## src/rtl/frame_renderer_if.sv

```systemverilog
// Write port between the frame renderer and the frame buffer: a single
// valid/ready write channel carrying buffer index, linear address and pixel.
interface frame_renderer_if #(
   parameter int ADDR_W = 15,
   parameter int PIX_W  = 8
);
   logic              wr_en;
   logic              wr_ready;
   logic              wr_buf;
   logic [ADDR_W-1:0] wr_addr;
   logic [PIX_W-1:0]  wr_data;

   modport master (
      output wr_en,
      output wr_buf,
      output wr_addr,
      output wr_data,
      input  wr_ready
   );

   modport slave (
      input  wr_en,
      input  wr_buf,
      input  wr_addr,
      input  wr_data,
      output wr_ready
   );
endinterface

```

## src/rtl/frame_renderer.sv

```systemverilog
// Back-buffer fill engine: one raster scan per start pulse, drawing a solid car
// rectangle over a flat background through a stallable write port.
module frame_renderer #(
   parameter int               FB_W      = 160,
   parameter int               FB_H      = 120,
   parameter int               PIX_W     = 8,
   parameter int               ADDR_W    = 15,
   parameter int               CAR_W     = 16,
   parameter int               CAR_H     = 8,
   parameter logic [PIX_W-1:0] BG_COLOR  = 8'h00,
   parameter logic [PIX_W-1:0] CAR_COLOR = 8'hE0
) (
   input  logic             clk_sys,
   input  logic             srst,
   input  logic             i_start_render,
   input  logic             i_back_sel,
   input  logic [7:0]       i_car_x,
   input  logic [6:0]       i_car_y,
   output logic             o_render_idle,
   output logic             o_frame_done,
   output logic             o_start_dropped,
   frame_renderer_if.master wr
);

   typedef enum logic {S_IDLE, S_FILL} state_t;

   state_t            r_state;
   logic              r_render_idle;
   logic              r_frame_done;
   logic              r_start_dropped;
   logic              r_wr_en;
   logic              r_wr_buf;
   logic [ADDR_W-1:0] r_wr_addr;
   logic [PIX_W-1:0]  r_wr_data;
   logic [7:0]        r_x;
   logic [6:0]        r_y;
   logic [7:0]        r_car_x;
   logic [6:0]        r_car_y;

   logic              w_accept;
   logic              w_last_pix;
   logic [7:0]        w_next_x;
   logic [6:0]        w_next_y;

   // Bounds are widened by one bit so a car near the right/bottom edge clips
   // instead of wrapping back to column/row 0.
   function automatic logic [PIX_W-1:0] pix_color(input logic [7:0] px,
                                                  input logic [6:0] py,
                                                  input logic [7:0] cx,
                                                  input logic [6:0] cy);
      logic [8:0] x_end;
      logic [7:0] y_end;
      logic       in_x;
      logic       in_y;
      x_end = {1'b0, cx} + 9'(CAR_W);
      y_end = {1'b0, cy} + 8'(CAR_H);
      in_x  = (px >= cx) && ({1'b0, px} < x_end);
      in_y  = (py >= cy) && ({1'b0, py} < y_end);
      return (in_x && in_y) ? CAR_COLOR : BG_COLOR;
   endfunction

   // NOTE: every always_comb output gets a value on every path, so no latch.
   always_comb begin
      w_accept   = r_wr_en && wr.wr_ready;
      w_last_pix = (r_x == 8'(FB_W - 1)) && (r_y == 7'(FB_H - 1));
      w_next_x   = r_x + 8'd1;
      w_next_y   = r_y;
      if (r_x == 8'(FB_W - 1)) begin
         w_next_x = '0;
         w_next_y = r_y + 7'd1;
      end
   end

   // NOTE: state is updated only with non-blocking assignments so every
   // register samples pre-edge values regardless of statement order.
   always_ff @(posedge clk_sys or posedge srst) begin
      if (srst) begin
         r_state         <= S_IDLE;
         r_render_idle   <= 1'b1;
         r_frame_done    <= 1'b0;
         r_start_dropped <= 1'b0;
         r_wr_en         <= 1'b0;
         r_wr_buf        <= 1'b0;
         r_wr_addr       <= '0;
         r_wr_data       <= '0;
         r_x             <= '0;
         r_y             <= '0;
         r_car_x         <= '0;
         r_car_y         <= '0;
      end else begin
         r_frame_done    <= 1'b0;
         r_start_dropped <= 1'b0;
         case (r_state)
            S_IDLE: begin
               if (i_start_render) begin
                  r_state       <= S_FILL;
                  r_render_idle <= 1'b0;
                  r_wr_en       <= 1'b1;
                  r_wr_buf      <= i_back_sel;
                  r_car_x       <= i_car_x;
                  r_car_y       <= i_car_y;
                  r_x           <= '0;
                  r_y           <= '0;
                  r_wr_addr     <= '0;
                  // First pixel colour must use the position being latched now.
                  r_wr_data     <= pix_color(8'd0, 7'd0, i_car_x, i_car_y);
               end
            end
            S_FILL: begin
               if (i_start_render) r_start_dropped <= 1'b1;
               if (w_accept) begin
                  if (w_last_pix) begin
                     r_state       <= S_IDLE;
                     r_render_idle <= 1'b1;
                     r_wr_en       <= 1'b0;
                     r_frame_done  <= 1'b1;
                  end else begin
                     r_x       <= w_next_x;
                     r_y       <= w_next_y;
                     r_wr_addr <= r_wr_addr + ADDR_W'(1);
                     r_wr_data <= pix_color(w_next_x, w_next_y, r_car_x, r_car_y);
                  end
               end
            end
            default: r_state <= S_IDLE;
         endcase
      end
   end

   assign o_render_idle   = r_render_idle;
   assign o_frame_done    = r_frame_done;
   assign o_start_dropped = r_start_dropped;
   assign wr.wr_en        = r_wr_en;
   assign wr.wr_buf       = r_wr_buf;
   assign wr.wr_addr      = r_wr_addr;
   assign wr.wr_data      = r_wr_data;

endmodule

```

## src/flat_wrapper.sv

```systemverilog
// flat-port wrapper written by rule: the top's interface ports become plain ports
module frame_renderer_flat 
#(
   parameter int               FB_W      = 160,
   parameter int               FB_H      = 120,
   parameter int               PIX_W     = 8,
   parameter int               ADDR_W    = 15,
   parameter int               CAR_W     = 16,
   parameter int               CAR_H     = 8,
   parameter logic [PIX_W-1:0] BG_COLOR  = 8'h00,
   parameter logic [PIX_W-1:0] CAR_COLOR = 8'hE0
)
  (clk_sys, srst, i_start_render, i_back_sel, i_car_x, i_car_y, o_render_idle, o_frame_done, o_start_dropped, wr_wr_en, wr_wr_buf, wr_wr_addr, wr_wr_data, wr_wr_ready);
  frame_renderer_if #(.ADDR_W(ADDR_W), .PIX_W(PIX_W)) wr_i ();
  input  logic clk_sys;
  input  logic srst;
  input  logic i_start_render;
  input  logic i_back_sel;
  input  logic [7:0] i_car_x;
  input  logic [6:0] i_car_y;
  output logic o_render_idle;
  output logic o_frame_done;
  output logic o_start_dropped;
  output wire logic [$bits(wr_i.wr_en)-1:0] wr_wr_en;
  output wire logic [$bits(wr_i.wr_buf)-1:0] wr_wr_buf;
  output wire logic [$bits(wr_i.wr_addr)-1:0] wr_wr_addr;
  output wire logic [$bits(wr_i.wr_data)-1:0] wr_wr_data;
  input wire logic [$bits(wr_i.wr_ready)-1:0] wr_wr_ready;
  assign wr_wr_en = wr_i.wr_en;
  assign wr_wr_buf = wr_i.wr_buf;
  assign wr_wr_addr = wr_i.wr_addr;
  assign wr_wr_data = wr_i.wr_data;
  assign wr_i.wr_ready = wr_wr_ready;
  frame_renderer #(.FB_W(FB_W), .FB_H(FB_H), .PIX_W(PIX_W), .ADDR_W(ADDR_W), .CAR_W(CAR_W), .CAR_H(CAR_H), .BG_COLOR(BG_COLOR), .CAR_COLOR(CAR_COLOR)) u_core (.clk_sys(clk_sys), .srst(srst), .i_start_render(i_start_render), .i_back_sel(i_back_sel), .i_car_x(i_car_x), .i_car_y(i_car_y), .o_render_idle(o_render_idle), .o_frame_done(o_frame_done), .o_start_dropped(o_start_dropped), .wr(wr_i));
endmodule
```

## config.mk

```make
export PLATFORM = ihp-sg13g2
export DESIGN_NAME = frame_renderer_flat
export DESIGN_NICKNAME = d
export VERILOG_FILES = /design/src/rtl/frame_renderer_if.sv /design/src/rtl/frame_renderer.sv /design/src/flat_wrapper.sv
export SDC_FILE = /design/constraint.sdc
export NUM_CORES = 1
export LEC_CHECK = 0
export ABC_AREA = 1
export BUFFER_PORTS_ARGS = -buffer_cell sg13g2_buf_2
export CAP_MARGIN = 0
export CORE_UTILIZATION = 45
export CTS_CLUSTER_DIAMETER = 50
export DETAILED_ROUTE_END_ITERATION = 6
export PLACE_DENSITY = 0.71
export SYNTH_ARGS = -nofsm -noshare
export SYNTH_HDL_FRONTEND = slang
export SYNTH_SLANG_ARGS = --single-unit
```

## constraint.sdc

```tcl
create_clock -name clk_sys -period 1.8 [get_ports clk_sys]
set_input_delay 0.09 -clock clk_sys [delete_from_list [all_inputs] [get_ports clk_sys]]
set_output_delay 0.09 -clock clk_sys [all_outputs]
set_load 0.05 [all_outputs]
```

## ihp-sg13g2_excerpts/config.mk

```make
# Some lines of ihp-sg13g2/config.mk
# A value set with ?= is a default, which the design's own settings replace.
export DONT_USE_CELLS += \
sg13g2_lgcp_1 \
sg13g2_sighold \
sg13g2_slgcp_1 \
sg13g2_dfrbp_2
export IO_PLACER_V ?= Metal2
export IO_PLACER_H ?= Metal3
export CORE_MARGIN ?= 17.5
export PLACE_DENSITY ?= 0.65
export MIN_ROUTING_LAYER    ?= Metal2
export MAX_ROUTING_LAYER    ?= Metal5
```

## ihp-sg13g2_excerpts/tech.lef

```lef
# Some lines of ihp-sg13g2/lef/sg13g2_tech.lef
LAYER Metal2
  TYPE ROUTING ;
  DIRECTION VERTICAL ;
  PITCH 0.48 ;
  WIDTH 0.20 ;
END Metal2
LAYER Metal3
  TYPE ROUTING ;
  DIRECTION HORIZONTAL ;
  PITCH 0.42 ;
  WIDTH 0.20 ;
END Metal3
LAYER Metal4
  TYPE ROUTING ;
  DIRECTION VERTICAL ;
  PITCH 0.48 ;
  WIDTH 0.20 ;
END Metal4
LAYER Metal5
  TYPE ROUTING ;
  DIRECTION HORIZONTAL ;
  PITCH 0.42 ;
  WIDTH 0.20 ;
END Metal5
# Some lines of ihp-sg13g2/lef/sg13g2_stdcell.lef
SITE CoreSite
  CLASS CORE ;
  SIZE 0.48 BY 3.78 ;
END CoreSite
```

## ihp-sg13g2_excerpts/setRC.tcl

```tcl
# Some lines of ihp-sg13g2/setRC.tcl
# kohm/um and pF/um, for estimates until the routed wires are extracted.
set_layer_rc -layer Metal2 -resistance 2.53519E-03 -capacitance 1.69121E-04
set_layer_rc -layer Metal3 -resistance 1.54329E-03 -capacitance 1.82832E-04
set_layer_rc -layer Metal4 -resistance 6.31424E-04 -capacitance 1.66454E-04
set_layer_rc -layer Metal5 -resistance 6.84051E-04 -capacitance 8.57431E-05
set_wire_rc -signal -resistance 2.07259E-03 -capacitance 1.73072E-04
set_wire_rc -clock -resistance 2.48603E-03 -capacitance 1.44812E-04
```

## ihp-sg13g2_excerpts/cells.lib

```liberty
/* An excerpt, not the whole library; the values are those that the flow read. It holds, for a
   selection of cell families, the type with the most total area after synthesis of run 1. Some
   cells of the worst setup path after synthesis of run 1 are included. Delay tables are given for
   some arcs of that path, cut to the rows and columns near its slews and loads. Other cells,
   attributes and tables are omitted. */
/* ihp-sg13g2/lib/sg13g2_stdcell_typ_1p20V_25C.lib */
library (sg13g2_stdcell_typ_1p20V_25C) {
  delay_model : table_lookup;
  capacitive_load_unit (1,pf);
  leakage_power_unit : "1pW";
  time_unit : "1ns";
  voltage_unit : "1V";
  input_threshold_pct_fall : 50;
  input_threshold_pct_rise : 50;
  nom_temperature : 25;
  nom_voltage : 1.2;
  output_threshold_pct_fall : 50;
  output_threshold_pct_rise : 50;
  slew_lower_threshold_pct_fall : 20;
  slew_lower_threshold_pct_rise : 20;
  slew_upper_threshold_pct_fall : 80;
  slew_upper_threshold_pct_rise : 80;
  operating_conditions (sg13g2_stdcell_typ_1p20V_25C) {
    process : 1;
    temperature : 25;
    voltage : 1.2;
  }
  lu_table_template (TIMING_DELAY_7x7ds1) {
    variable_1 : input_net_transition;
    variable_2 : total_output_net_capacitance;
  }
  cell (sg13g2_a21oi_1) {
    area : 9.072;
    pin (Y) {
      direction : "output";
      function : "!((A1*A2)+B1)";
      max_capacitance : 0.3;
      timing () {
        related_pin : "A1";
        timing_sense : negative_unate;
        timing_type : combinational;
        cell_rise (TIMING_DELAY_7x7ds1) {
          index_1 ("0.0186, 0.0966");
          index_2 ("0.001, 0.0234, 0.039");
          values ( \
            "0.0469102, 0.178703, 0.268736", \
            "0.0726478, 0.211162, 0.301619" \
          );
        }
      }
    }
    pin (A1) {
      direction : "input";
      capacitance : 0.00301392;
    }
    pin (A2) {
      direction : "input";
      capacitance : 0.00304949;
    }
    pin (B1) {
      direction : "input";
      capacitance : 0.00287829;
    }
  }
  cell (sg13g2_dfrbpq_1) {
    area : 48.9888;
    cell_leakage_power : 510.516;
    pin (Q) {
      direction : "output";
      function : "IQ";
      max_capacitance : 0.3;
      timing () {
        related_pin : "CLK";
        timing_sense : non_unate;
        timing_type : rising_edge;
        cell_rise (TIMING_DELAY_7x7ds1) {
          index_1 ("0.0186, 0.0966");
          index_2 ("0.001, 0.0234");
          values ( \
            "0.156312, 0.221556", \
            "0.193883, 0.259702" \
          );
        }
      }
    }
    pin (CLK) {
      direction : "input";
      capacitance : 0.00276968;
    }
    pin (D) {
      direction : "input";
      capacitance : 0.00141962;
    }
    pin (RESET_B) {
      direction : "input";
      capacitance : 0.00508666;
    }
    ff (IQ,IQN) {
      clear : "RESET_B'";
      clocked_on : "CLK";
      next_state : "D";
    }
  }
  cell (sg13g2_nand2_1) {
    area : 7.2576;
    cell_leakage_power : 81.2456;
    pin (Y) {
      direction : "output";
      function : "!(A*B)";
      max_capacitance : 0.3;
    }
    pin (A) {
      direction : "input";
      capacitance : 0.00288593;
    }
    pin (B) {
      direction : "input";
      capacitance : 0.00297812;
    }
  }
  cell (sg13g2_nand3_1) {
    area : 9.072;
    pin (Y) {
      direction : "output";
      function : "!(A*B*C)";
      max_capacitance : 0.3;
      timing () {
        related_pin : "C";
        timing_sense : negative_unate;
        timing_type : combinational;
        cell_fall (TIMING_DELAY_7x7ds1) {
          index_1 ("0.0186, 0.0966");
          index_2 ("0.001, 0.0234");
          values ( \
            "0.0571511, 0.192513", \
            "0.0828929, 0.223763" \
          );
        }
      }
    }
    pin (A) {
      direction : "input";
      capacitance : 0.00287977;
    }
    pin (B) {
      direction : "input";
      capacitance : 0.00300949;
    }
    pin (C) {
      direction : "input";
      capacitance : 0.00297917;
    }
  }
  cell (sg13g2_nor2_1) {
    area : 7.2576;
    pin (Y) {
      direction : "output";
      function : "!(A+B)";
      max_capacitance : 0.3;
      timing () {
        related_pin : "B";
        timing_sense : negative_unate;
        timing_type : combinational;
        cell_rise (TIMING_DELAY_7x7ds1) {
          index_1 ("0.0186, 0.0966, 0.174");
          index_2 ("0.001, 0.0234");
          values ( \
            "0.0354437, 0.167884", \
            "0.0583183, 0.203188", \
            "0.0706742, 0.236449" \
          );
        }
      }
    }
    pin (A) {
      direction : "input";
      capacitance : 0.00304068;
    }
    pin (B) {
      direction : "input";
      capacitance : 0.00291906;
    }
  }
  cell (sg13g2_nor2b_1) {
    area : 9.072;
    pin (Y) {
      direction : "output";
      function : "!(A+!B_N)";
      max_capacitance : 0.3;
      timing () {
        related_pin : "A";
        timing_sense : negative_unate;
        timing_type : combinational;
        cell_rise (TIMING_DELAY_7x7ds1) {
          index_1 ("0.0966, 0.174");
          index_2 ("0.001, 0.0234");
          values ( \
            "0.0582541, 0.20336", \
            "0.0706163, 0.236802" \
          );
        }
      }
    }
    pin (A) {
      direction : "input";
      capacitance : 0.00292348;
    }
    pin (B_N) {
      direction : "input";
      capacitance : 0.00226593;
    }
  }
  cell (sg13g2_o21ai_1) {
    area : 9.072;
    cell_leakage_power : 126.64;
    pin (Y) {
      direction : "output";
      function : "!((A1+A2)*B1)";
      max_capacitance : 0.3;
    }
    pin (A1) {
      direction : "input";
      capacitance : 0.00337155;
    }
    pin (A2) {
      direction : "input";
      capacitance : 0.0033406;
    }
    pin (B1) {
      direction : "input";
      capacitance : 0.00320963;
    }
  }
}
```

## Word-level counts from Yosys, hierarchy flattened

Index checks and enable logic that the tools add are counted.

- Bits in registers: 59
- Memory bits (read-only): 0
- Memories kept: 0
- Memory bits (writable): 0
- Bits in latches: 0

- Mux-type cells: 36
- Shift-type cells: 0
- Reduce and logical (&&, ||, !) cells: 11
- Bitwise gates (word level): 1
- Add/sub/neg operators: 7
- Multiply operators: 0
- Equality and inequality tests: 6
- $lt $le $gt $ge: 8
- Div/mod/pow operators: 0

Operator list:

| kind | number |
|---|---|
| two-way mux 8 bit | 9 |
| two-way mux 15 bit | 3 |
| case mux 8 bit (2 select lines) | 2 |
| case mux 15 bit (2 select lines) | 1 |
| two-way mux 7 bit | 4 |
| adder 8 x 5 -> 9 bit, second input constant | 2 |
| adder 7 x 4 -> 8 bit, second input constant | 2 |
| adder 15 x 1 -> 15 bit, second input constant | 1 |
| case mux 7 bit (2 select lines) | 1 |
| two-way mux 1 bit | 13 |
| < comparator 1 x 9 -> 1 bit, first input constant | 1 |
| < comparator 8 x 9 -> 1 bit | 1 |
| adder 8 x 1 -> 8 bit, second input constant | 1 |
| == test 8 bit, second input constant | 1 |
| >= comparator 1 x 8 -> 1 bit, first input constant | 1 |
| >= comparator 8 bit | 1 |
| logical AND 1 bit | 8 |
| < comparator 1 x 8 -> 1 bit, first input constant | 1 |
| < comparator 7 x 8 -> 1 bit | 1 |
| inequality test 2 bit, second input constant | 4 |
| adder 7 x 1 -> 7 bit, second input constant | 1 |
| == test 7 bit, second input constant | 1 |
| >= comparator 1 x 7 -> 1 bit, first input constant | 1 |
| >= comparator 7 bit | 1 |
| other kinds (4) | 7 |

## Logic depth before layout (Yosys ltp)

Gate-level depths: netlist of run 1.

- Word-level depth: 9
- Mapped depth: 15

## Worst setup path before layout of run 1

Ideal clock, no wire load.

- Path kind: register to register
- Start: register u_core.r_x[0]
- End: register u_core.r_wr_data[6], in the netlist u_core.wr.wr_data[6]
- Required time: 1676 ps
- Stages on the path, launching flop included: 15
- Data arrival time: 1425 ps
- Setup slack: 251 ps
- Period minus slack after synthesis: 1549 ps
- Cells stage by stage: dfrbpq_1 -> nand2_2 -> nor3_2 -> nand3_1 -> nor2b_1 -> nand3_1 -> nor2_2 -> nand3_1 -> nand2_1 -> nand2_2 -> nor2_1 -> nor2_1 -> nor2_1 -> nand3_1 -> a21oi_1

- Cells in the longest elaborated chain, start to end: 9
- Elaborated cells between the ends (all ways): 18
- Classes of those cells: add/sub (1); order compare (4); eq/ne (2); mux (6); reduce/logical (5)

RTL lines:

| item | line | RTL |
|---|---|---|
| start, declared | frame_renderer.sv:35 | `logic [7:0] r_x;` |
| start signal, assigned | frame_renderer.sv:118 | `r_x <= w_next_x;` |
| adder 8 x 1 -> 8 bit / == test 8 bit (equally long branches) | frame_renderer.sv:66, frame_renderer.sv:65, frame_renderer.sv:68 |  |
| two-way mux 8 bit / two-way mux 7 bit (equally long branches) | frame_renderer.sv:68 | `if (r_x == 8'(FB_W - 1)) begin` |
| < comparator 8 x 9 -> 1 bit (tied with other cells) | frame_renderer.sv:57 | `in_x = (px >= cx) && ({1'b0, px} < x_end);` |
| logical AND 1 bit, on equally long branches | frame_renderer.sv:57, frame_renderer.sv:58 |  |
| logical AND 1 bit | frame_renderer.sv:59 | `return (in_x && in_y) ? CAR_COLOR : BG_COLOR;` |
| two-way mux 8 bit | frame_renderer.sv:59 |  |
| two-way mux 8 bit | frame_renderer.sv:112 | `if (w_last_pix) begin` |
| two-way mux 8 bit | frame_renderer.sv:111 | `if (w_accept) begin` |
| case mux 8 bit (2 select lines) | frame_renderer.sv:93 | `case (r_state)` |
| end signal, assigned | frame_renderer.sv:106 | `r_wr_data <= pix_color(8'd0, 7'd0, i_car_x, i_car_y);` |
| end signal, assigned | frame_renderer.sv:121 | `r_wr_data <= pix_color(w_next_x, w_next_y, r_car_x, r_car_y);` |
| end, declared | frame_renderer.sv:34 | `logic [PIX_W-1:0] r_wr_data;` |

Parallel ways exist; a longest one is shown, timed or not. The select of a mux whose other input is x is not followed.
A chain may end at the register's enable or synchronous reset.

## Worst setup path after layout of run 1

Ends and elaborated chain as after synthesis.

## Use of the excerpt's cells after synthesis of run 1

Instances and area:

| cell type | number | area of all instances (sq um) |
|---|---|---|
| dfrbpq_1 | 52 | 2547.4 |
| nand2_1 | 76 | 551.6 |
| o21ai_1 | 31 | 281.2 |
| nor2_1 | 32 | 232.2 |
| nand3_1 | 24 | 217.7 |
| a21oi_1 | 21 | 190.5 |
| nor2b_1 | 7 | 63.5 |
| types not in the excerpt (18) | 117 | 1081.3 |
| all cells | 360 | 5165.5 |

## Worst setup path after synthesis of run 1, arc by arc

Ideal clock, no wire load.

- Path kind: register to register
- Launch clock arrival: 0.0000 ns

Arcs:

| cell type | timing arc | edges | input slew (ns) | fanout | output load (pF) | arc delay (ns) | output arrival (ns) |
|---|---|---|---|---|---|---|---|
| dfrbpq_1 | CLK->Q | rise->rise | 0.0000 | 6 | 0.0233 | 0.2121 | 0.2121 |
| nand2_2 | A->Y | rise->fall | 0.1027 | 2 | 0.0105 | 0.0750 | 0.2872 |
| nor3_2 | C->Y | fall->rise | 0.0572 | 2 | 0.0080 | 0.0900 | 0.3772 |
| nand3_1 | A->Y | rise->fall | 0.0915 | 3 | 0.0108 | 0.1318 | 0.5090 |
| nor2b_1 | A->Y | fall->rise | 0.1198 | 1 | 0.0029 | 0.0749 | 0.5839 |
| nand3_1 | A->Y | rise->fall | 0.0621 | 6 | 0.0219 | 0.1910 | 0.7750 |
| nor2_2 | B->Y | fall->rise | 0.2008 | 3 | 0.0088 | 0.1008 | 0.8758 |
| nand3_1 | A->Y | rise->fall | 0.0839 | 3 | 0.0086 | 0.1148 | 0.9905 |
| nand2_1 | A->Y | fall->rise | 0.1028 | 2 | 0.0086 | 0.0743 | 1.0648 |
| nand2_2 | A->Y | rise->fall | 0.0600 | 4 | 0.0116 | 0.0646 | 1.1294 |
| nor2_1 | B->Y | fall->rise | 0.0530 | 1 | 0.0030 | 0.0579 | 1.1873 |
| nor2_1 | A->Y | rise->fall | 0.0503 | 1 | 0.0031 | 0.0414 | 1.2287 |
| nor2_1 | A->Y | fall->rise | 0.0268 | 1 | 0.0031 | 0.0568 | 1.2855 |
| nand3_1 | C->Y | rise->fall | 0.0473 | 1 | 0.0030 | 0.0792 | 1.3646 |
| a21oi_1 | A1->Y | fall->rise | 0.0524 | 1 | 0.0014 | 0.0605 | 1.4252 |

- Data arrival time: 1.4252 ns
- Required time: 1.6760 ns
- Setup slack: 0.2508 ns

==> results.py, run 1 <==
metrics = {
    "run_status": {
        "outcome": "completed",
    },
    "logic_synthesis": {
        "yosysTopAreaCellShare_pct": 49.32,
        "synth_seq_cells": 52,
        "yosys-top-cells-area": "dfrbpq_1 49%, nand2_1 11%, o21ai_1 5.4%",
        "yosys.area.top_type": "dfrbpq_1",
        "syn_avg_cell_area_um2": 14.35,
        "syn_inst": 360,
        "synth-main-ff-cell": "dfrbpq_1",
        "ys_seq_area_share_pct": 49.32,
        "yosys_warnings": 1,
        "synth_area_um2": 5166,
        "synth_common_cells": "76 x nand2_1, 52 x dfrbpq_1, 41 x inv_1, 32 x nor2_1, 31 x o21ai_1",
        "yosysMostFrequentCell": "nand2_1",
        "ys_types": 25,
    },
    "critical_path": {
        "r2r_start": "u_core.r_x[0]",
        "crit_required_ns": 1.92,
        "path_max_fanout": 5,
        "crit_path_end_kind": "register",
        "cp.arrival_ns": 1.84,
        "path_class": "reg2reg",
        "startpoint": "u_core.r_x[0]",
        "start_kind": "register",
    },
    "die": {
        "die_y_um": 142.1,
        "start_util_pct": 47.50,
        "die_w_um": 142.1,
        "taps": 0,
        "std_cell_rows": 27,
        "fp.dieArea_um2": 20200,
        "coreArea_um2": 10880,
        "pin_count": 48,
    },
    "route": {
        "wl_metal2_um": 4973,
        "first_pass_iters": 4,
        "wl_per_cell_um": 21.98,
        "drc": 0,
        "metal4WireLength_um": 351,
        "vias": 2578,
        "drt-initial-drc-count": 131,
        "wirelength_um": 9737,
        "ant_nets": 0,
        "viasPerCell": 5.819,
        "wl_metal3_um": 4412,
    },
    "clock_tree": {
        "htreeDepth": 3,
        "clockBufferDepth": 2,
        "clkLatencyLatePin_ns": 0.24,
        "cts_made_buffers": 9,
        "cts_tree": "done",
        "clock-root-buffer": "buf_4",
        "clkSinkCount": 52,
        "clkTransAtPathRegs_ns": 0.05,
    },
    "grt": {
        "grt_max_degree": 9,
        "grt_pass1_wl_um": 15410,
        "antenna_found_initial": 0,
        "gr-usage-all-layers_pct": 6.757,
        "first_global_vias": 2629,
        "grt-ovfl-total": 0,
    },
    "placement": {
        "io_buffers": 42,
        "preCtsSetupSlack_ns": 0.08612,
        "place_inst": 415,
        "gp_congestion": 0.5064,
        "dp_hpwl_um": 7627,
    },
    "timing": {
        "maxSlewHeadroom_pct": 87.90,
        "fmax_mhz": 581.4,
        "hold_viol": 0,
        "fin_crit_sh_pct": 95.56,
        "fin_ws_ns": 0.07992,
        "slew_viol_final": 0,
        "drv_fanout": 0,
        "period_needed_ns": 1.720,
        "tightest_slew_ns": 0.3034,
        "finalClockSkew_ns": 0.005598,
        "setup_viol": 0,
    },
    "finish": {
        "n_antenna_cell": 0,
        "final_nets": 461,
        "drive_gt1_share_pct": 16.70,
        "layout.cells.non_filler": 443,
        "multi_input_area_um2": 2293,
        "areaGrowthSynthToFinish_pct": 15.24,
        "final-seq-area_um2": 2551,
        "fill_cells": 625,
    },
    "power_and_ir_drop": {
        "irDropWorstVdd_mv": 4.547,
        "leakagePower_nw": 332.5,
        "powerDensity_nw_per_um2": 471.9,
    },
    "worst_hold_path": {
        "hold_path_class": "in2reg",
        "min_from": "i_car_x[5]",
    },
    "run": {
        "max-cap-violations": 0,
    },
}
[logic make-up (layout without fill, tap and decap cells)]
group | after synthesis | count (layout) | share of synthesized area (%)
XOR/XNOR | 11 | 11 | 3.091
other | 1 | 5 | 0.1405
AND/OR/NAND/NOR | 177 | 177 | 28.38
multiplexers | 8 | 8 | 2.810
AO/OA/AOI/OAI | 55 | 55 | 9.834
buffers and inverters | 56 | 135 | 6.428
flip-flops | 52 | 52 | 49.32
[sequential cells by signal, indices dropped and copies added (netlist names)]
name,count
u_core.wr.wr_addr,15
u_core.r_car_x,8
u_core.r_x,8
u_core.r_car_y,7
u_core.r_y,7
u_core.o_frame_done,1
u_core.o_render_idle,1
u_core.o_start_dropped,1
u_core.r_state,1
u_core.wr.wr_buf,1
u_core.wr.wr_data,1
u_core.wr.wr_en,1
[timing repair]
item | CTS | global route
gates resized for setup | 0 | 8
hold buffers | 1 | 2
endpoints found under the setup margin | 0 | 13
endpoints found under the hold margin | 1 | 2
setup buffers | 0 | 12
[final cells by class]
class / count / share of cell area [%]
tie: 5 / 0.6096
inverter: 43 / 3.993
clock buffer: 9 / 2.194
clock inverter: 4 / 0.3657
multi-input combinational: 251 / 38.52
sequential: 52 / 42.85
timing repair buffer: 79 / 11.46
[layout by cell type, fill, tap and decap left out, drive strengths merged, types with 7 or more instances in the layout]
| master | synthesis | routed |
|---|---|---|
| a21oi | 22 | 22 |
| buf | 13 | 85 |
| dfrbpq | 52 | 52 |
| inv | 43 | 47 |
| mux2 | 8 | 8 |
| nand2 | 79 | 79 |
| nand3 | 24 | 24 |
| nor2 | 37 | 37 |
| nor2b | 7 | 7 |
| nor3 | 13 | 13 |
| nor4 | 7 | 7 |
| o21ai | 31 | 31 |
| xnor2 | 9 | 9 |
[final timing paths]
kind                       slack (ns)  cells past startpoint                    end
max in group asynchronous        1.11                      4      u_core.r_car_x[4]
max reg2reg                      0.08                     12   u_core.wr.wr_data[6]
max                              0.08                     12   u_core.wr.wr_data[6]
min in group asynchronous        0.18                      2  u_core.wr.wr_addr[14]
min reg2reg                      0.30                      2   u_core.wr.wr_addr[5]
min                              0.02                      3      u_core.r_car_x[5]
[routing by layer]
| metal | track usage, % | up-vias | part of all wire (%) |
|---|---|---|---|
| Metal1 | - | 1367 | - |
| Metal2 | 16.06 | 1161 | 51 |
| Metal3 | 11.45 | 50 | 45 |
| Metal4 | 0 | 0 | 3.6 |
| Metal5 | 0 | - | 0 |
[where the power goes]
part	internal [mW]	switching [mW]	total, mW
sequential	1.72	0.0836	1.81
clock	0.191	0.260	0.452
combinational	0.190	0.361	0.551
total	2.10	0.705	2.81
[stage by stage]
step                      total power, mW  hold WS [ns]  TNS (ns)  util (%)  cell area, µm²
final                               2.810       0.02309         0     54.74            5953
after detailed placement            2.355        0.2450         0     51.89            5643
after global routing                2.930      0.001934  -0.05371     54.74            5953
after global placement              2.346        0.2473         0     51.89            5643
after floorplan                     2.198        0.1731         0         -            5195
after CTS                           2.801      0.007473         0     53.44            5812
[worst max-delay path, stage by stage (launching register included)]
cell	delay [ns]
dfrbpq_2	0.22
nand3_1	0.14
nor3_2	0.19
nand2_1	0.14
o21ai_1	0.12
nand3_1	0.17
o21ai_1	0.13
a21oi_1	0.05
nor2_1	0.06
nand2_1	0.09
nor2_1	0.09
nand3_1	0.11
a21oi_1	0.08
Note: power is estimated with default switching activity, not from simulation.
==> inputs of run 2 (changes only) <==
--- a/config.mk
+++ b/config.mk
@@ -9,6 +9,7 @@
 export BUFFER_PORTS_ARGS = -buffer_cell sg13g2_buf_2
 export CAP_MARGIN = 0
 export CORE_UTILIZATION = 45
+export CTS_BUF_LIST = sg13g2_buf_16
 export CTS_CLUSTER_DIAMETER = 50
 export DETAILED_ROUTE_END_ITERATION = 6
 export PLACE_DENSITY = 0.71
==> run 2 against run 1 <==
Net effect:
- final cell count decreased by 1.8%
- hold slack improved by 0.057 ns
- critical path depth is the same
- first-iteration DRC count is 2.3% higher
- setup slack improved by 0.022 ns
- combinational power shrank 1%
- register-to-register slack improved by 0.02 ns
- clock skew down 0.0032 ns
- fmax is 1.3% higher
- sequential share of layout area fell by 1.3 points
- final area grew 3.3%
- highest routed layer unchanged
==> results.py, run 2 (synthesis results as in run 1) <==
metrics = {
    "die": {
        "std_cell_rows": 27,
        "coreArea_um2": 10880,
        "die_y_um": 142.1,
        "taps": 0,
        "die_w_um": 142.1,
        "start_util_pct": 47.50,
        "pin_count": 48,
        "fp.dieArea_um2": 20200,
    },
    "timing": {
        "finalClockSkew_ns": 0.002442,
        "fmax_mhz": 588.8,
        "tightest_slew_ns": 0.2953,
        "slew_viol_final": 0,
        "fin_crit_sh_pct": 94.36,
        "period_needed_ns": 1.698,
        "setup_viol": 0,
        "fin_ws_ns": 0.1016,
        "hold_viol": 0,
        "setup_tns_ns": 0,
        "maxSlewHeadroom_pct": 88.22,
        "drv_fanout": 0,
    },
    "clock_tree": {
        "clkLatencyLatePin_ns": 0.16,
        "clkTransAtPathRegs_ns": 0.02,
        "clkSinkCount": 52,
        "htreeDepth": 3,
        "clock-root-buffer": "buf_16",
        "cts_made_buffers": 9,
        "ctsHoldBuffers": 0,
        "cts_tree": "done",
        "clockBufferDepth": 2,
    },
    "power_and_ir_drop": {
        "leakagePower_nw": 330.7,
        "powerDensity_nw_per_um2": 559.4,
        "irDropWorstVdd_mv": 6.080,
    },
    "placement": {
        "post_dp_cell_area_um2": 5643,
        "dp_hpwl_um": 7627,
        "preCtsSetupSlack_ns": 0.08612,
        "io_buffers": 42,
        "gp_congestion": 0.5064,
    },
    "route": {
        "drc": 0,
        "vias": 2531,
        "ant_nets": 0,
        "viasPerCell": 5.818,
        "wirelength_um": 9684,
        "first_pass_iters": 4,
        "drt-initial-drc-count": 134,
        "wl_per_cell_um": 22.26,
    },
    "finish": {
        "fill_cells": 598,
        "largest_register_ffs": 15,
        "layout_commonest_cell": "nand2_1",
        "final_cell_mix": "73 x nand2_1, 49 x dfrbpq_1, 45 x inv_1, 45 x buf_2",
        "final-seq-area_um2": 2553,
        "finalInstanceArea_um2": 6147,
        "drive_gt1_share_pct": 17.24,
        "final_nets": 453,
        "n_antenna_cell": 0,
        "multi_input_area_um2": 2293,
        "areaGrowthSynthToFinish_pct": 19.00,
        "post-route-util_pct": 56.52,
    },
    "critical_path": {
        "cp_common_cell": "nand3_1",
        "cp.arrival_ns": 1.74,
        "crit_required_ns": 1.84,
        "max_stage_delay_ns": 0.20,
        "cp_cell_sequence": "nand3_1, nor3_2, nand2_1, o21ai_1, nand3_1, o21ai_1, a21oi_1, nor2_1, nand2_1, nor2_1, nand3_1, a21oi_1",
        "path_max_fanout": 5,
        "reg2regPathDepth": 12,
        "r2r_start": "u_core.r_x[1]",
        "slowest_stage": "dfrbpq_2",
        "path_class": "reg2reg",
        "start_kind": "register",
        "reg2reg_slack_ns": 0.10,
        "r2r_end": "u_core.wr.wr_data[6]",
        "crit_path_end_kind": "register",
        "startpoint": "u_core.r_x[1]",
    },
    "grt": {
        "busiest_layer": "Metal2",
        "first_global_vias": 2611,
        "use_metal3_pct": 11.05,
        "grt_max_degree": 9,
        "antenna_found_initial": 0,
        "grt_pass1_wl_um": 15410,
        "grtUsagemetal2_pct": 16.50,
        "grt-ovfl-total": 0,
        "grtUsagemetal4_pct": 0.1384,
        "gr-usage-all-layers_pct": 6.767,
    },
    "run": {
        "max-cap-violations": 0,
    },
    "worst_hold_path": {
        "holdPathStages": 3,
        "min_from": "i_start_render",
        "holdPathEnd": "u_core.o_start_dropped",
        "hold_path_class": "in2reg",
    },
    "run_status": {
        "outcome": "completed",
    },
}
[run 2: changes by cell type in the layout (fill, tap and decap cells not counted)]
cell and change:
buf_4 -9, dlygate4sd3_1 -3, buf_1 -5, dfrbpq_2 +1, dfrbpq_1 -1, buf_16 +9
[run 2: per-layer routing]
| metal | routed length (µm) | vias to the layer above |
|---|---|---|
| Metal1 | - | 1353 |
| Metal2 | 5073 | 1130 |
| Metal3 | 4249 | 48 |
| Metal4 | 362 | 0 |
| Metal5 | 0 | - |
[run 2: worst max-delay path: cells and delay by family, from the launching register on]
family	cells	cell delay, ns
AO/OA/AOI/OAI	4	0.38
AND/OR/NAND/NOR	8	0.99
flip-flops	1	0.20
[run 2: worst max path at each step]
stage                           endpoint  slack [ns]  cells past startpoint
finish              u_core.wr.wr_data[6]        0.10                     12
global route        u_core.wr.wr_data[6]       -0.03                     14
CTS                        u_core.r_y[4]        0.08                     10
detailed placement         u_core.r_y[0]        0.09                     10
global placement    u_core.wr.wr_data[6]        0.14                     13
floorplan           u_core.wr.wr_data[6]        0.25                     14
[run 2: area by class of cell]
cell class | count | share of cell area, %
tie cells | 5 | 0.5903
repair buffers | 71 | 9.711
inverters | 43 | 3.867
multi-input cells | 251 | 37.31
flip-flops and latches | 52 | 41.53
clock buffers | 9 | 6.641
clock inverters | 4 | 0.3542
[run 2: metrics by stage]
step / cells / total power, mW / hold slack (ns)
CTS: 428 / 3.436 / 0.06637
global placement: 415 / 2.346 / 0.2473
finish: 435 / 3.439 / 0.07999
floorplan: 364 / 2.198 / 0.1731
global route: 435 / 3.561 / 0.07799
detailed placement: 415 / 2.355 / 0.2450
[run 2: power by group]
group          switching [mW]  internal (mW)  total (mW)
Clock                   0.343          0.733        1.08
Combinational           0.359          0.185       0.544
Sequential             0.0833           1.74        1.82
[run 2: timing repair]
| action | CTS | global route |
|---|---|---|
| setup buffers | 0 | 7 |
| endpoints found under the setup margin | 0 | 11 |
| gates resized for setup | 0 | 8 |
==> inputs of run 3 (changes only) <==
--- a/config.mk
+++ b/config.mk
@@ -12,7 +12,7 @@
 export CTS_BUF_LIST = sg13g2_buf_16
 export CTS_CLUSTER_DIAMETER = 50
 export DETAILED_ROUTE_END_ITERATION = 6
-export PLACE_DENSITY = 0.71
+export PLACE_DENSITY = 0.67
 export SYNTH_ARGS = -nofsm -noshare
 export SYNTH_HDL_FRONTEND = slang
 export SYNTH_SLANG_ARGS = --single-unit
==> run 3 against run 2 <==
Net effect:
- global-route usage hardly changed
- register-to-register slack better by 0.02 ns
- routed wire length is 3.3% higher
- non-clock buffer count is 11 higher
- clock power hardly changed
- sequential cell count stayed put
- clock-buffer cell count stayed put
- highest routed layer is now Metal5
- combinational power is 4.2% higher
- total power is 0.27% higher
- first-iteration DRC count is 8.2% higher
==> results.py, run 3 (synthesis results as in run 1) <==
metrics = {
    "finish": {
        "multi_input_area_um2": 2312,
        "final_cell_mix": "69 x nand2_1, 50 x dfrbpq_1, 46 x buf_2, 44 x inv_1, 35 x buf_1",
        "areaGrowthSynthToFinish_pct": 21.07,
        "drive_gt1_share_pct": 18.39,
        "largest_register_ffs": 15,
        "layout_commonest_cell": "nand2_1",
        "final-seq-area_um2": 2551,
        "fill_cells": 633,
        "n_antenna_cell": 0,
        "final_nets": 464,
    },
    "route": {
        "ant_nets": 0,
        "vias": 2564,
        "drt-initial-drc-count": 145,
        "drc": 0,
        "wirelength_um": 10010,
        "viasPerCell": 5.749,
        "first_pass_iters": 4,
        "wl_per_cell_um": 22.43,
    },
    "die": {
        "std_cell_rows": 27,
        "pin_count": 48,
        "die_w_um": 142.1,
        "die_y_um": 142.1,
        "taps": 0,
        "fp.dieArea_um2": 20200,
        "start_util_pct": 47.50,
        "coreArea_um2": 10880,
    },
    "power_and_ir_drop": {
        "leakagePower_nw": 318.3,
        "p_clk_share_pct": 30.8,
        "power.switching_mw": 0.7906,
        "switching_share_pct": 22.93,
        "intPower_mw": 2.657,
        "combPwrFrac_pct": 16.4,
        "powerDensity_nw_per_um2": 551.3,
        "seq_power_share_pct": 52.8,
        "irDropWorstVdd_mv": 4.612,
        "finalPower_mw": 3.448,
    },
    "critical_path": {
        "path_max_fanout": 7,
        "r2r_end": "u_core.r_x[1]",
        "cp.arrival_ns": 1.71,
        "endpoint": "u_core.r_x[1]",
        "reg2reg_slack_ns": 0.12,
        "r2r_start": "u_core.r_x[0]",
        "start_kind": "register",
        "startpoint": "u_core.r_x[0]",
        "reg2regPathDepth": 10,
        "crit_required_ns": 1.82,
        "crit_path_end_kind": "register",
        "path_class": "reg2reg",
    },
    "grt": {
        "grt-ovfl-total": 0,
        "busiest_layer": "Metal2",
        "use_metal3_pct": 10.82,
        "grt_pass1_wl_um": 15480,
        "grt_max_degree": 9,
        "grtUsagemetal2_pct": 17.14,
        "antenna_found_initial": 0,
        "first_global_vias": 2627,
        "gr-usage-all-layers_pct": 6.813,
        "grtUsagemetal4_pct": 0,
    },
    "clock_tree": {
        "clock-root-buffer": "buf_16",
        "cts_tree": "done",
        "clkSinkCount": 52,
        "clkLatencyLatePin_ns": 0.16,
        "htreeDepth": 3,
        "cts_made_buffers": 9,
        "clockBufferDepth": 2,
        "clkTransAtPathRegs_ns": 0.02,
    },
    "placement": {
        "gp_congestion": 0.5091,
        "dp_hpwl_um": 7749,
        "preCtsSetupSlack_ns": 0.04921,
        "io_buffers": 42,
    },
    "timing": {
        "drv_fanout": 0,
        "fin_ws_ns": 0.1189,
        "fin_crit_sh_pct": 93.39,
        "maxSlewHeadroom_pct": 88.71,
        "setup_viol": 0,
        "hold_viol": 0,
        "rsz0062_at_grt": "true",
        "tightest_slew_ns": 0.2830,
        "period_needed_ns": 1.681,
        "fmax_mhz": 594.9,
        "slew_viol_final": 0,
        "finalClockSkew_ns": 0.003748,
    },
    "run_status": {
        "outcome": "completed",
    },
    "worst_hold_path": {
        "hold_path_class": "in2reg",
    },
    "run": {
        "max-cap-violations": 0,
    },
}
[run 3: power groups by stage]
stage          sequential [mW]  combinational (mW)  clock (mW)
6_report                  1.82               0.567        1.06
5_1_grt                   1.83               0.616        1.13
4_1_cts                   1.82               0.534        1.08
3_5_place_dp              1.83               0.530           0
3_3_place_gp              1.83               0.523           0
2_1_floorplan             1.93               0.264           0
[run 3: final cells by class]
class,count,share of cell area (%)
clock inverters,4,0.3481
repair buffers,82,10.97
tie cells,5,0.5802
flip-flops and latches,52,40.79
multi-input cells,251,36.96
inverters,43,3.829
clock buffers,9,6.527
[run 3: how the worst min path moves through the flow]
stage,to,start,slack (ns),cells past startpoint
2_1_floorplan,u_core.o_start_dropped,i_start_render,0.17,2
3_3_place_gp,u_core.o_start_dropped,i_start_render,0.25,3
3_5_place_dp,u_core.o_start_dropped,i_start_render,0.26,3
4_1_cts,u_core.o_start_dropped,i_start_render,0.07,3
5_1_grt,u_core.o_start_dropped,i_start_render,0.07,3
6_report,u_core.o_start_dropped,i_start_render,0.09,3
[run 3: stage by stage]
| stage | hold WS, ns | utilization (%) | std cells | setup TNS (ns) | area, µm² |
|---|---|---|---|---|---|
| after floorplan | 0.1731 | - | 364 | 0 | 5195 |
| after global placement | 0.2532 | 51.89 | 415 | 0 | 5643 |
| after detailed placement | 0.2554 | 51.89 | 415 | 0 | 5643 |
| after CTS | 0.07409 | 55.84 | 428 | 0 | 6073 |
| after global routing | 0.07301 | 57.51 | 446 | -0.07055 | 6254 |
| final | 0.08534 | 57.51 | 446 | 0 | 6254 |
[run 3: repair_timing]
| item | 4_1_cts | 5_1_grt |
|---|---|---|
| gates resized for setup | 0 | 15 |
| setup endpoints to repair | 0 | 17 |
| hold buffers | 0 | 0 |
| setup buffers | 0 | 18 |
[run 3: per-layer routing]
layer / wire length [µm] / up-vias / share of wire (%)
Metal5: 9 / - / 0.090
Metal4: 262 / 2 / 2.6
Metal3: 4181 / 44 / 42
Metal2: 5552 / 1140 / 55
Metal1: - / 1378 / -
[run 3: critical path: stages (launching register included)]
cell and delay, ns:
dfrbpq_2 0.21, nand3_1 0.13, nor3_2 0.19, nand4_1 0.21, nor2_2 0.14, a21oi_2 0.09
nor2_2 0.12, buf_2 0.15, buf_1 0.15, nand2_1 0.09, o21ai_1 0.06
